$ cat src/rtl/ip_pkg.sv
// ---------------------------------------------------------------------------
// ip_pkg -- constants, FSM encoding and header record shared by the IPv4
// receive path (ip_rx and ip_chksum_acc).
//
// Contents:
//   P_TYPE_IP / P_TYPE_UDP / P_TYPE_ICMP  EtherType and protocol numbers
//   P_IP_HDR_LEN                          fixed header length (IHL = 5)
//   ST_*                                  receive FSM state encoding
//   ip_hdr_t                              header fields kept for the decision
//   fold_sum()                            ones-complement fold of a 32-bit sum
// ---------------------------------------------------------------------------
package ip_pkg;

    localparam logic [15:0] P_TYPE_IP    = 16'h0800;
    localparam logic [7:0]  P_TYPE_UDP   = 8'd17;
    localparam logic [7:0]  P_TYPE_ICMP  = 8'd1;
    localparam logic [15:0] P_IP_HDR_LEN = 16'd20;

    localparam logic [1:0] ST_IDLE    = 2'd0;
    localparam logic [1:0] ST_HEADER  = 2'd1;
    localparam logic [1:0] ST_PAYLOAD = 2'd2;
    localparam logic [1:0] ST_DISCARD = 2'd3;

    // Only the header fields the accept decision or the outputs need.
    // frag holds MF (bit 13) and the fragment offset; DF and the reserved bit
    // play no part in the decision. dst_hi holds destination bytes 16..18;
    // byte 19 is compared straight off the bus.
    typedef struct packed {
        logic [7:0]  ver_ihl;
        logic [15:0] tot_len;
        logic [13:0] frag;
        logic [7:0]  proto;
        logic [31:0] src;
        logic [23:0] dst_hi;
    } ip_hdr_t;

    // Two folds are enough: after the first the carry is at most one bit and
    // adding it back into a value <= 16'hFFFE cannot carry again.
    function automatic logic [15:0] fold_sum(input logic [31:0] sum);
        logic [16:0] s1;
        logic [16:0] s2;
        s1 = {1'b0, sum[15:0]} + {1'b0, sum[31:16]};
        s2 = {1'b0, s1[15:0]} + {16'd0, s1[16]};
        return s2[15:0];
    endfunction

endpackage

$ cat src/rtl/ip_chksum_acc.sv
// ---------------------------------------------------------------------------
// ip_chksum_acc -- IPv4 header checksum accumulator.
//
// Adds big-endian 16-bit words into a 32-bit running sum and presents the
// folded 16-bit result. The outputs reflect the sum *including* the word on
// i_word this cycle, so the caller can decide on the final header word in
// the same cycle it arrives.
//
// Ports:
//   i_clk         clock, rising edge
//   i_rst         synchronous active-high reset
//   i_clear       restart the sum at zero (has priority over i_word_valid)
//   i_word_valid  add i_word this cycle
//   i_word        16-bit header word
//   o_sum         folded sum including the current word
//   o_valid       1 when o_sum == 16'hFFFF (checksum verifies)
// ---------------------------------------------------------------------------
module ip_chksum_acc
    import ip_pkg::*;
(
    input  logic        i_clk,
    input  logic        i_rst,
    input  logic        i_clear,
    input  logic        i_word_valid,
    input  logic [15:0] i_word,
    output logic [15:0] o_sum,
    output logic        o_valid
);

    logic [31:0] acc_q;
    logic [31:0] acc_d;

    always_comb begin
        acc_d = acc_q;
        if (i_clear) begin
            acc_d = 32'd0;
        end else if (i_word_valid) begin
            acc_d = acc_q + {16'd0, i_word};
        end
    end

    always_ff @(posedge i_clk) begin
        if (i_rst) begin
            acc_q <= 32'd0;
        end else begin
            acc_q <= acc_d;
        end
    end

    assign o_sum   = fold_sum(acc_d);
    assign o_valid = (o_sum == 16'hFFFF);

endmodule

$ cat src/rtl/ip_rx.sv
// ---------------------------------------------------------------------------
// ip_rx -- IPv4 receive filter.
//
// Parses the fixed 20-byte IPv4 header from a byte stream, checks EtherType,
// version/IHL, fragmentation, length, header checksum, protocol (ICMP/UDP)
// and destination address, then forwards the payload with one cycle of
// latency. Rejected packets produce a single o_drop pulse; Ethernet padding
// beyond the IP total length is swallowed.
//
// Ports:
//   i_clk, i_rst          clock / synchronous active-high reset
//   i_local_ip(_valid)    runtime load of the local address
//   i_mac_type            EtherType of the current frame
//   i_mac_data/last/valid frame byte stream, IP header first
//   o_recv_data/last/valid payload stream
//   o_recv_type           IP protocol of the accepted packet
//   o_recv_len            payload length (total length - 20)
//   o_src_ip              source address of the accepted packet
//   o_recv_err            with o_recv_last when the frame was truncated
//   o_drop                one-cycle pulse per rejected packet
// ---------------------------------------------------------------------------
module ip_rx
    import ip_pkg::*;
#(
    parameter logic [31:0] P_LOCAL_IP = {8'd192, 8'd168, 8'd1, 8'd1}
) (
    input  logic        i_clk,
    input  logic        i_rst,
    input  logic [31:0] i_local_ip,
    input  logic        i_local_ip_valid,
    input  logic [15:0] i_mac_type,
    input  logic [7:0]  i_mac_data,
    input  logic        i_mac_last,
    input  logic        i_mac_valid,
    output logic [7:0]  o_recv_data,
    output logic [7:0]  o_recv_type,
    output logic [15:0] o_recv_len,
    output logic [31:0] o_src_ip,
    output logic        o_recv_last,
    output logic        o_recv_valid,
    output logic        o_recv_err,
    output logic        o_drop
);

    logic [1:0]  state_q, state_d;
    logic [15:0] cnt_q, cnt_d;          // index of the frame byte on the bus
    logic        valid_q;
    logic [31:0] local_ip_q, local_ip_d;
    ip_hdr_t     hdr_q, hdr_d;
    logic [7:0]  hi_q, hi_d;            // high byte of the header word in flight

    logic [7:0]  recv_data_q, recv_data_d;
    logic [7:0]  recv_type_q, recv_type_d;
    logic [15:0] recv_len_q, recv_len_d;
    logic [31:0] src_ip_q, src_ip_d;
    logic        recv_last_q, recv_last_d;
    logic        recv_valid_q, recv_valid_d;
    logic        recv_err_q, recv_err_d;
    logic        drop_q, drop_d;

    logic        frame_start;
    logic        hdr_en;
    logic [15:0] idx;
    logic        word_valid;
    logic [15:0] word;
    logic        chk_clear;
    logic [15:0] chk_sum;
    logic        chk_valid;
    logic        chk_ok;
    logic [31:0] dst_ip;
    logic        hdr_done;
    logic        pay_end;
    logic        accept;

    // -----------------------------------------------------------------------
    // Header byte steering
    // -----------------------------------------------------------------------
    assign frame_start = i_mac_valid & ~valid_q;

    // Byte 0 arrives while still in IDLE, so it is indexed explicitly.
    assign hdr_en = ((state_q == ST_IDLE) && frame_start) ||
                    ((state_q == ST_HEADER) && i_mac_valid);
    assign idx    = (state_q == ST_IDLE) ? 16'd0 : cnt_q;

    // A word completes on every odd header byte: {previous byte, this byte}.
    assign word_valid = hdr_en & idx[0];
    assign word       = {hi_q, i_mac_data};
    assign chk_clear  = (state_q == ST_IDLE) && frame_start;

    ip_chksum_acc u_chksum (
        .i_clk        (i_clk),
        .i_rst        (i_rst),
        .i_clear      (chk_clear),
        .i_word_valid (word_valid),
        .i_word       (word),
        .o_sum        (chk_sum),
        .o_valid      (chk_valid)
    );

    assign chk_ok = chk_valid && (chk_sum == 16'hFFFF);

    always_comb begin
        hdr_d = hdr_q;
        hi_d  = hi_q;
        if (hdr_en) begin
            if (!idx[0]) begin
                hi_d = i_mac_data;
            end
            case (idx)
                16'd0:   hdr_d.ver_ihl       = i_mac_data;
                16'd2:   hdr_d.tot_len[15:8] = i_mac_data;
                16'd3:   hdr_d.tot_len[7:0]  = i_mac_data;
                16'd6:   hdr_d.frag[13:8]    = i_mac_data[5:0];
                16'd7:   hdr_d.frag[7:0]     = i_mac_data;
                16'd9:   hdr_d.proto         = i_mac_data;
                16'd12:  hdr_d.src[31:24]    = i_mac_data;
                16'd13:  hdr_d.src[23:16]    = i_mac_data;
                16'd14:  hdr_d.src[15:8]     = i_mac_data;
                16'd15:  hdr_d.src[7:0]      = i_mac_data;
                16'd16:  hdr_d.dst_hi[23:16] = i_mac_data;
                16'd17:  hdr_d.dst_hi[15:8]  = i_mac_data;
                16'd18:  hdr_d.dst_hi[7:0]   = i_mac_data;
                default: ;
            endcase
        end
    end

    // -----------------------------------------------------------------------
    // Accept decision, evaluated while header byte 19 is on the bus
    // -----------------------------------------------------------------------
    assign dst_ip   = {hdr_q.dst_hi, i_mac_data};
    assign hdr_done = (state_q == ST_HEADER) && (cnt_q == P_IP_HDR_LEN - 16'd1);
    assign pay_end  = (cnt_q == hdr_q.tot_len - 16'd1);

    assign accept = (i_mac_type == P_TYPE_IP) &&
                    (hdr_q.ver_ihl == 8'h45) &&
                    (hdr_q.frag == 14'd0) &&
                    (hdr_q.tot_len > P_IP_HDR_LEN) &&
                    chk_ok &&
                    ((hdr_q.proto == P_TYPE_UDP) || (hdr_q.proto == P_TYPE_ICMP)) &&
                    ((dst_ip == local_ip_q) || (dst_ip == 32'hFFFF_FFFF));

    // -----------------------------------------------------------------------
    // Receive FSM and registered outputs
    // -----------------------------------------------------------------------
    always_comb begin
        state_d      = state_q;
        cnt_d        = cnt_q;
        local_ip_d   = local_ip_q;
        recv_data_d  = recv_data_q;
        recv_type_d  = recv_type_q;
        recv_len_d   = recv_len_q;
        src_ip_d     = src_ip_q;
        recv_valid_d = 1'b0;
        recv_last_d  = 1'b0;
        recv_err_d   = 1'b0;
        drop_d       = 1'b0;

        if (i_local_ip_valid) begin
            local_ip_d = i_local_ip;
        end

        case (state_q)
            ST_IDLE: begin
                if (frame_start) begin
                    if (i_mac_last) begin
                        drop_d = 1'b1;  // one-byte frame, header never completes
                    end else begin
                        state_d = ST_HEADER;
                        cnt_d   = 16'd1;
                    end
                end
            end

            ST_HEADER: begin
                if (!i_mac_valid) begin
                    state_d = ST_IDLE;  // broken stream: abandon quietly
                end else if (i_mac_last) begin
                    state_d = ST_IDLE;  // frame shorter than a header plus payload
                    drop_d  = 1'b1;
                end else begin
                    cnt_d = cnt_q + 16'd1;
                    if (hdr_done) begin
                        if (accept) begin
                            state_d     = ST_PAYLOAD;
                            recv_type_d = hdr_q.proto;
                            recv_len_d  = hdr_q.tot_len - P_IP_HDR_LEN;
                            src_ip_d    = hdr_q.src;
                        end else begin
                            state_d = ST_DISCARD;
                            drop_d  = 1'b1;
                        end
                    end
                end
            end

            ST_PAYLOAD: begin
                if (!i_mac_valid) begin
                    state_d = ST_IDLE;
                end else begin
                    recv_valid_d = 1'b1;
                    recv_data_d  = i_mac_data;
                    cnt_d        = cnt_q + 16'd1;
                    if (pay_end) begin
                        recv_last_d = 1'b1;
                        // Anything after total length is Ethernet padding.
                        state_d     = i_mac_last ? ST_IDLE : ST_DISCARD;
                    end else if (i_mac_last) begin
                        recv_last_d = 1'b1;
                        recv_err_d  = 1'b1;
                        state_d     = ST_IDLE;
                    end
                end
            end

            ST_DISCARD: begin
                if (!i_mac_valid || i_mac_last) begin
                    state_d = ST_IDLE;
                end
            end

            default: state_d = ST_IDLE;
        endcase

        if (state_d == ST_IDLE) begin
            cnt_d = 16'd0;
        end
    end

    always_ff @(posedge i_clk) begin
        if (i_rst) begin
            state_q      <= ST_IDLE;
            cnt_q        <= 16'd0;
            // Track the bus even in reset so a frame already in flight is not
            // mistaken for a new start once reset is released.
            valid_q      <= i_mac_valid;
            local_ip_q   <= P_LOCAL_IP;
            hdr_q        <= '0;
            hi_q         <= 8'd0;
            recv_data_q  <= 8'd0;
            recv_type_q  <= 8'd0;
            recv_len_q   <= 16'd0;
            src_ip_q     <= 32'd0;
            recv_last_q  <= 1'b0;
            recv_valid_q <= 1'b0;
            recv_err_q   <= 1'b0;
            drop_q       <= 1'b0;
        end else begin
            state_q      <= state_d;
            cnt_q        <= cnt_d;
            valid_q      <= i_mac_valid;
            local_ip_q   <= local_ip_d;
            hdr_q        <= hdr_d;
            hi_q         <= hi_d;
            recv_data_q  <= recv_data_d;
            recv_type_q  <= recv_type_d;
            recv_len_q   <= recv_len_d;
            src_ip_q     <= src_ip_d;
            recv_last_q  <= recv_last_d;
            recv_valid_q <= recv_valid_d;
            recv_err_q   <= recv_err_d;
            drop_q       <= drop_d;
        end
    end

    assign o_recv_data  = recv_data_q;
    assign o_recv_type  = recv_type_q;
    assign o_recv_len   = recv_len_q;
    assign o_src_ip     = src_ip_q;
    assign o_recv_last  = recv_last_q;
    assign o_recv_valid = recv_valid_q;
    assign o_recv_err   = recv_err_q;
    assign o_drop       = drop_q;

endmodule

$ cat config.mk
export PLATFORM = asap7
export DESIGN_NAME = ip_rx
export DESIGN_NICKNAME = d
export VERILOG_FILES = /design/src/rtl/ip_pkg.sv /design/src/rtl/ip_chksum_acc.sv /design/src/rtl/ip_rx.sv
export SDC_FILE = /design/constraint.sdc
export NUM_CORES = 1
export LEC_CHECK = 0
export ABC_AREA = 1
export BUFFER_PORTS_ARGS = -buffer_cell BUFx2_ASAP7_75t_R
export CAP_MARGIN = 20
export CORE_UTILIZATION = 50
export CORNER = TC
export CTS_BUF_LIST = BUFx8_ASAP7_75t_R
export CTS_CLUSTER_DIAMETER = 50
export CTS_CLUSTER_SIZE = 20
export DETAILED_ROUTE_END_ITERATION = 10
export GPL_TIMING_DRIVEN = 0
export PLACE_DENSITY = 0.81
export REMOVE_ABC_BUFFERS = 1
export SLEW_MARGIN = 10
export SYNTH_ARGS = -nofsm -noshare
export SYNTH_HDL_FRONTEND = slang
export SYNTH_SLANG_ARGS = --single-unit
$ cat constraint.sdc
# times in ps, capacitances in fF
create_clock -name i_clk -period 950 [get_ports i_clk]
set_input_delay 142.5 -clock i_clk [delete_from_list [all_inputs] [get_ports i_clk]]
set_output_delay 142.5 -clock i_clk [all_outputs]
set_load 2 [all_outputs]
==> impl_metrics.toml, run 1 <==
[outcome]
status = "complete, no violations"

[global_routing]
grt_pass1_wl_um = 7500
overflow = 0
grt_max_degree = 53
grt_util_all_layers_pct = 9.60
grt_pass1_vias = 15400

[finish]
instances_no_fill = 2251
layout-drive-gt1-share_pct = 28.7
syn2layout_area_growth_pct = 4.86
layout.nets = 2151
antennaDiodeCount = 0
nFillCells = 2341

[timing]
period_share_pct = 98.1
fin_skew_ps = 8.05
maxSlewHeadroom_pct = 40.9
fin_setup_tns_ps = 0
hold_viol = 0
fmax_ghz = 1.07
worstMarginPinSlew_ps = 189
grt_setup_unrepaired = "false"
setup_violations = 0
finalCriticalPeriod_ps = 932
slew_viol_final = 0

[cts]
clk_pin_slew_ps = 22
cts_sinks = 261
cts_buffers = 17
clock_latency_ps = 85
cts_buffer_depth = 3
htreeDepth = 1
cts_tree = "done"
cts-root-buf = "BUFx8"

[die]
core_area_um2 = 484
rows = 81
ioPinCount = 129
die_area_um2 = 585
die_w_um = 24.2
initial_core_util_pct = 50.9
die_h_um = 24.2

[synthesis]
synth_area_per_cell_um2 = 0.121
synth_cells = 2030
ys_seq_elements = 261
ys_seq_area_share_pct = 30.9
synth.top_cell.area_share_pct = 30.9
synth_area_leaders = "DFFHQNx1 (31%), NAND2x1 (8.7%), OAI21x1 (6.9%)"
synth_common_cells = "INVx1 (320), DFFHQNx1 (261), NAND2x1 (244)"
ys.flop_type = "DFFHQNx1"
synth_warnings = 1
ys_types = 41
synth_top_area_cell = "DFFHQNx1"
synthArstFlopShare_pct = 0
synth_most_common_cell = "INVx1"
syn_area_um2 = 246

[critical_path]
endpoint_kind = "flop"
cp_data_required_time_ps = 1019
cp_slowest_cell = "FAx1"
crit_type = "input pin to flop"
arrival_ps = 1001
timing.rr.start = "u_chksum.acc_q[0]"
path_max_fanout = 27
slowest_delay_ps = 61
startpoint = "i_mac_data[1]"
startpoint_type = "input pin"

[pwr]
p_int_w = 0.000415
power_switching_w = 0.000138
total_leakage_power_nw = 248
power.density_nw_per_um2 = 2140
power_frac_comb_pct = 9.5
vdd_drop_max_v = 0.000941
clkPwrFrac_pct = 30.4
p_seq_share_pct = 60.1
swShare_pct = 25.0
finalPower_w = 0.000553

[route]
drc = 0
routed.top_layer = "M5"
vias = 16700
wl_m3_um = 2430
drt_first_pass_iters = 4
via_per_inst = 7.40
wl_m2_um = 1770
drtIter0Drc = 304
routedWlPerCell_um = 2.08
wl_m4_um = 395
wl_um = 4680
drtAntennaViolNets = 0

[placement]
place_inst = 2224
dp_hpwl_um = 3550
routabilityCongestion = 0.585
portBuffers = 128

[min_path]
hold_start = "local_ip_q[21]"
hold_path.class = "flop to flop"

[job]
maxCapViolCount = 0
## stage by stage
step / worst slack [ps] / cell area [um^2] / util, % / hold WS, ps
6_report: 17.9 / 258 / 53.4 / 52.8
5_1_grt: 1.37 / 258 / 53.4 / 54.8
4_1_cts: 2.35 / 258 / 53.2 / 53.0
3_5_place_dp: -186 / 254 / 52.4 / 53.0
3_3_place_gp: -537 / 251 / 51.8 / 52.3
2_1_floorplan: -149 / 237 / - / 50.5
## critical path, delay by kind of cell
kind | cells | cell delay [ps]
AOI/OAI and AO/OA | 6 | 143
adders and majority gates | 2 | 105
buffers and inverters | 9 | 230
and+or+nand+nor | 14 | 332
## worst paths after layout
path                          to  slack (ps)  cells after the start
setup / recovery    o_src_ip[20]          18                     31
hold / removal    local_ip_q[21]          53                      1
setup reg to reg    o_src_ip[20]          41                     31
hold reg to reg   local_ip_q[21]          53                      1
## state kept, by name (all words and copies together) (netlist names)
register and cells:
o_recv_last 1, u_chksum.acc_q 32, o_src_ip 32, o_recv_type 8, valid_q 1, cnt_q 16
o_recv_valid 1, o_recv_data 8, dst_ip 24, o_recv_len 16, hi_q 8, o_drop 1
hdr_q 78, local_ip_q 32, state_q 2, o_recv_err 1
## power by group through the flow
stage,Clock (W),Combinational [W],Sequential [W]
finish,0.000168,0.0000526,0.000332
global route,0.000179,0.0000551,0.000332
CTS,0.000170,0.0000525,0.000332
detailed placement,0,0.0000521,0.000346
global placement,0,0.0000576,0.000346
floorplan,0,0.0000418,0.000345
## kinds of logic after synthesis
group | count (synthesis) | synth area share (%)
and+or+nand+nor | 732 | 29.2
AOI/OAI and AO/OA | 493 | 22.8
buffers and inverters | 432 | 9.77
DFF | 261 | 30.9
xor gates and xnor gates | 108 | 7.03
adders and majority gates | 4 | 0.272
## placed cells by master, fill, tap and decap left out, types with 74 or more instances in the layout
master    count
AOI21x1     115
OA211x2     127
INVx1       316
AND2x2       74
OAI21x1     146
XOR2x2       75
DFFHQNx1    261
NAND2x1     243
BUFx2       125
NOR2x1      175
## area by class of cell
cell class,instances,area (um^2),share of cell area (%)
Clock buffer,17,2.97,1.15
Clock inverter,3,0.525,0.203
Inverter,326,14.5,5.63
Multi-Input combinational cell,1337,146,56.7
Sequential cell,261,76.1,29.5
Tap cell,162,4.72,1.83
Timing Repair Buffer,145,13.1,5.07
## routing by layer
layer	up-vias	track usage (%)
M7	-	0
M6	0	0
M5	0	1.45
M4	92	1.62
M3	826	21.2
M2	9075	22.0
M1	6665	-
## what timing repair did
action / 4_1_cts / 5_1_grt
setup buffers: 3 / 4
endpoints found under the setup margin: 73 / 20
resized for setup: 5 / 9
gates cloned: 0 / 0
pin swaps: 3 / 3
hold buffers: 0 / 0
Power figures use the tool's default switching activity.
==> inputs of run 2 (changes only) <==
--- a/config.mk
+++ b/config.mk
@@ -8,14 +8,14 @@
 export ABC_AREA = 1
 export BUFFER_PORTS_ARGS = -buffer_cell BUFx2_ASAP7_75t_R
 export CAP_MARGIN = 20
-export CORE_UTILIZATION = 50
+export CORE_UTILIZATION = 40
 export CORNER = TC
 export CTS_BUF_LIST = BUFx8_ASAP7_75t_R
 export CTS_CLUSTER_DIAMETER = 50
 export CTS_CLUSTER_SIZE = 20
 export DETAILED_ROUTE_END_ITERATION = 10
 export GPL_TIMING_DRIVEN = 0
-export PLACE_DENSITY = 0.81
+export PLACE_DENSITY = 0.7
 export REMOVE_ABC_BUFFERS = 1
 export SLEW_MARGIN = 10
 export SYNTH_ARGS = -nofsm -noshare
==> run 2 against run 1 <==
Sequential share of layout area shrank 0.17 points. Final area grew 0.59%. Highest routed layer unchanged. Largest cell class unchanged. Sequential power is essentially flat. Clock-buffer cell count is the same.
==> impl_metrics.toml, run 2 (same netlist as run 1, synthesis figures left out) <==
[global_routing]
use_m3_pct = 17.3
grt_pass1_vias = 15500
overflow = 0
grt_use_m2_pct = 18.7
use_m4_pct = 1.15
grt_pass1_wl_um = 7720
grt_util_all_layers_pct = 8.01
grt_max_degree = 55
grt-busiest-layer = "M2"

[critical_path]
startpoint = "i_mac_data[6]"
startpoint_type = "input pin"
setup.worst_path.end = "o_src_ip[17]"
crit_type = "input pin to flop"
timing.rr.start = "state_q[0]"
arrival_ps = 993
cp_data_required_time_ps = 1019
r2r_setup_slack_ps = 37
worstReg2RegEnd = "o_src_ip[17]"
cp_slowest_cell = "FAx1"
path_max_fanout = 26
worstRegToRegCells = 25
endpoint_kind = "flop"
slowest_delay_ps = 69

[finish]
instances_no_fill = 2279
layout.nets = 2159
final_common_cell = "INVx1"
syn2layout_area_growth_pct = 5.47
largest_register_ffs = 78
top_register = "hdr_q"
antennaDiodeCount = 0
nFillCells = 2973
layout-drive-gt1-share_pct = 29.0
final_cell_mix = "INVx1 (316), DFFHQNx1 (261), NAND2x1 (243)"

[die]
die_area_um2 = 719
ioPinCount = 129
core_area_um2 = 609
die_w_um = 26.8
rows = 91
die_h_um = 26.8
initial_core_util_pct = 40.5

[pwr]
total_leakage_power_nw = 250
vdd_drop_max_v = 0.00117
power.density_nw_per_um2 = 2140

[timing]
fin_setup_tns_ps = 0
worstMarginPinSlew_ps = 197
fin_skew_ps = 8.32
period_share_pct = 97.2
fmax_ghz = 1.08
slew_viol_final = 0
setup_violations = 0
grt_setup_unrepaired = "false"
hold_viol = 0
finalCriticalPeriod_ps = 923
whs_ps = 53.7
maxSlewHeadroom_pct = 38.6

[route]
drtAntennaViolNets = 0
via_per_inst = 7.27
drtIter0Drc = 315
vias = 16600
drc = 0
drt_first_pass_iters = 4
routedWlPerCell_um = 2.14
wl_um = 4890

[cts]
cts_buffer_depth = 3
cts-root-buf = "BUFx8"
cts_tree = "done"
hold_buffers = 0
clock_latency_ps = 84
htreeDepth = 1
clk_pin_slew_ps = 23
cts_sinks = 261
cts_buffers = 17

[placement]
dp_hpwl_um = 3680
place_inst = 2244
routabilityCongestion = 0.580
portBuffers = 128

[outcome]
status = "complete, no violations"

[min_path]
hold_path.class = "flop to flop"

[job]
maxCapViolCount = 0
run 2: cell count changes in the layout (fill, tap and decap cells not counted), sizes merged:
cell / before / now
BUF: 162 / 170
run 2: worst max-delay path: cells and delay by family:
kind / cells / cell delay, ps
xor+xnor: 1 / 58
compound gates: 4 / 95
simple gates: 16 / 365
fa+ha+maj: 1 / 69
buf+inv: 8 / 227
run 2: report_power, final:
| group | leakage (nW) | switching (W) | internal (W) |
|---|---|---|---|
| Combinational | 188 | 0.0000303 | 0.0000225 |
| Clock | 4.52 | 0.000106 | 0.0000643 |
| Sequential | 57.4 | 0.00000425 | 0.000328 |
run 2: layer usage:
layer	vias up	wire length (um)
M3	655	2480
M6	0	0
M7	-	0
M5	0	124
M4	113	323
M1	6681	-
M2	9109	1960
run 2: timing repair:
item / in CTS / in global routing
cloned: 0 / 1
setup buffers: 5 / 9
pin swaps: 4 / 3
setup endpoints to repair: 74 / 22
gates resized for setup: 11 / 7
run 2: how the worst min path moves through the flow:
stage | from | to | depth (start not counted) | slack [ps]
6_report | local_ip_q[21] | local_ip_q[21] | 1 | 54
3_3_place_gp | local_ip_q[21] | local_ip_q[21] | 1 | 53
3_5_place_dp | local_ip_q[21] | local_ip_q[21] | 1 | 54
2_1_floorplan | local_ip_q[21] | local_ip_q[21] | 1 | 51
4_1_cts | local_ip_q[21] | local_ip_q[21] | 1 | 54
5_1_grt | local_ip_q[21] | local_ip_q[21] | 1 | 55
run 2: area by class of cell:
type	instances	area [um^2]	share of cell area, %
Timing Repair Buffer	153	14.0	5.40
Clock inverter	3	0.525	0.202
Inverter	326	14.6	5.60
Clock buffer	17	2.97	1.14
Tap cell	182	5.31	2.04
Sequential cell	261	76.1	29.3
Multi-Input combinational cell	1337	146	56.3
run 2: metrics by stage:
| step | power (W) | instance area, um^2 | worst slack [ps] | utilization [%] |
|---|---|---|---|---|
| final | 0.000556 | 260 | 26.6 | 42.7 |
| after global routing | 0.000569 | 260 | 0.571 | 42.7 |
| after CTS | 0.000558 | 259 | 2.32 | 42.5 |
| after detailed placement | 0.000399 | 255 | -241 | 41.8 |
| after global placement | 0.000404 | 251 | -553 | 41.3 |
| after floorplan | 0.000387 | 237 | -149 | - |
==> inputs of run 3 (changes only) <==
--- a/config.mk
+++ b/config.mk
@@ -8,6 +8,7 @@
 export ABC_AREA = 1
 export BUFFER_PORTS_ARGS = -buffer_cell BUFx2_ASAP7_75t_R
 export CAP_MARGIN = 20
+export CORE_ASPECT_RATIO = 1.25
 export CORE_UTILIZATION = 40
 export CORNER = TC
 export CTS_BUF_LIST = BUFx8_ASAP7_75t_R
==> run 3 against run 2 <==
Routed wire length rose by 1.2%. Worst hold slack got worse by 0.36 ps. Flip-flop and latch count did not move. Register-to-register slack barely moved. Non-clock buffer count fell by 3. Critical endpoint is now o_src_ip[8]. Largest power group unchanged.
==> impl_metrics.toml, run 3 (same netlist as run 1, synthesis figures left out) <==
[pwr]
swShare_pct = 25.2
clkPwrFrac_pct = 30.5
total_leakage_power_nw = 249
power_switching_w = 0.000140
power.density_nw_per_um2 = 2130
vdd_drop_max_v = 0.000973
p_seq_share_pct = 59.9
p_int_w = 0.000415
power_frac_comb_pct = 9.6

[critical_path]
crit_type = "input pin to flop"
critPathBufInv = 9
cp_slowest_cell = "FAx1"
cp_data_required_time_ps = 1019
endpoint_kind = "flop"
arrival_ps = 994
path_max_fanout = 28
slowest_delay_ps = 60
cpLargestDelayFamily = "simple AND/OR/NAND/NOR gates"
startpoint_type = "input pin"
cp_common_cell = "AOI21x1"

[placement]
pre_cts_ws_ps = -213
place_area_um2 = 255
dp_hpwl_um = 3730
portBuffers = 128
routabilityCongestion = 0.573

[route]
drt_first_pass_iters = 4
wl_m2_um = 1830
wl_m3_um = 2690
vias = 16400
drtAntennaViolNets = 0
drc = 0
routedWlPerCell_um = 2.15
via_per_inst = 7.14
wl_m4_um = 297
wl_um = 4950
drtIter0Drc = 323

[die]
die_w_um = 24.2
rows = 102
core_area_um2 = 610
die_area_um2 = 720
ioPinCount = 129
initial_core_util_pct = 40.4
die_h_um = 29.7

[finish]
antennaDiodeCount = 0
final_common_cell = "INVx1"
final_cell_mix = "INVx1 (316), DFFHQNx1 (261), NAND2x1 (243)"
syn2layout_area_growth_pct = 5.60
multiInputGateArea_um2 = 146
layout.nets = 2156
final_cell_area_um2 = 260
top_register = "hdr_q"
largest_register_ffs = 78
seqCellArea_um2 = 76.1
nFillCells = 2959
final_core_util_pct = 42.7
layout-drive-gt1-share_pct = 28.9

[timing]
period_share_pct = 97.3
fin_skew_ps = 8.64
hold_viol = 0
fin_setup_tns_ps = 0
maxSlewHeadroom_pct = 39.4
fin_ws_ps = 25.4
setup_violations = 0
fmax_ghz = 1.08
finalCriticalPeriod_ps = 925
worstMarginPinSlew_ps = 194
slew_viol_final = 0

[cts]
cts_buffers = 17
cts_sinks = 261
clock_latency_ps = 86
cts_tree = "done"
clk_pin_slew_ps = 22
hold_buffers = 0
htreeDepth = 1
cts-root-buf = "BUFx8"
cts_buffer_depth = 3

[global_routing]
grt_pass1_vias = 15500
grt_pass1_wl_um = 7760
grt_util_all_layers_pct = 8.19
grt_max_degree = 59
overflow = 0

[outcome]
status = "complete, no violations"

[job]
maxCapViolCount = 0

[min_path]
hold_path.class = "flop to flop"
run 3: area by class of cell:
type	instances	share of cell area (%)
flip-flops and latches	261	29.3
multi-input cells	1337	56.3
repair buffers	150	5.23
well taps	204	2.29
clock buffers	17	1.14
clock inverters	3	0.202
inverters	326	5.60
run 3: power groups by stage:
stage                     logic (W)  clock network, W  registers (W)
after CTS                 0.0000529          0.000172       0.000332
after global routing      0.0000558          0.000181       0.000332
final                     0.0000532          0.000169       0.000332
after floorplan           0.0000418                 0       0.000345
after detailed placement  0.0000526                 0       0.000346
after global placement    0.0000583                 0       0.000346
run 3: timing repair:
item / in CTS / in global routing
resized for setup: 5 / 14
setup endpoints to repair: 73 / 24
setup buffers: 4 / 7
cloned: 0 / 1
pin swaps: 3 / 3
run 3: per-stage QoR:
step                      hold slack [ps]  std cells  power [W]
final                                53.3       2298   0.000555
after global routing                 55.1       2298   0.000569
after CTS                            53.2       2290   0.000558
after detailed placement             53.1       2266   0.000399
after global placement               52.6       2256   0.000404
after floorplan                      50.5       1924   0.000387
run 3: worst paths after layout:
path                                     start             end  slack, ps  cells after the start
worst min register to register  local_ip_q[21]  local_ip_q[21]         53                      1
worst max register to register      state_q[0]     o_src_ip[8]         37                     25
worst min-delay path            local_ip_q[21]  local_ip_q[21]         53                      1
worst max-delay path             i_mac_data[1]     o_src_ip[8]         25                     31
run 3: metal layers:
layer,track usage (%),part of all wire [%],vias up
M1,-,-,6675
M2,17.4,37,9022
M3,18.8,54,612
M4,1.38,6.0,100
M5,1.73,2.6,0
M6,0,0,0
M7,0,0,-
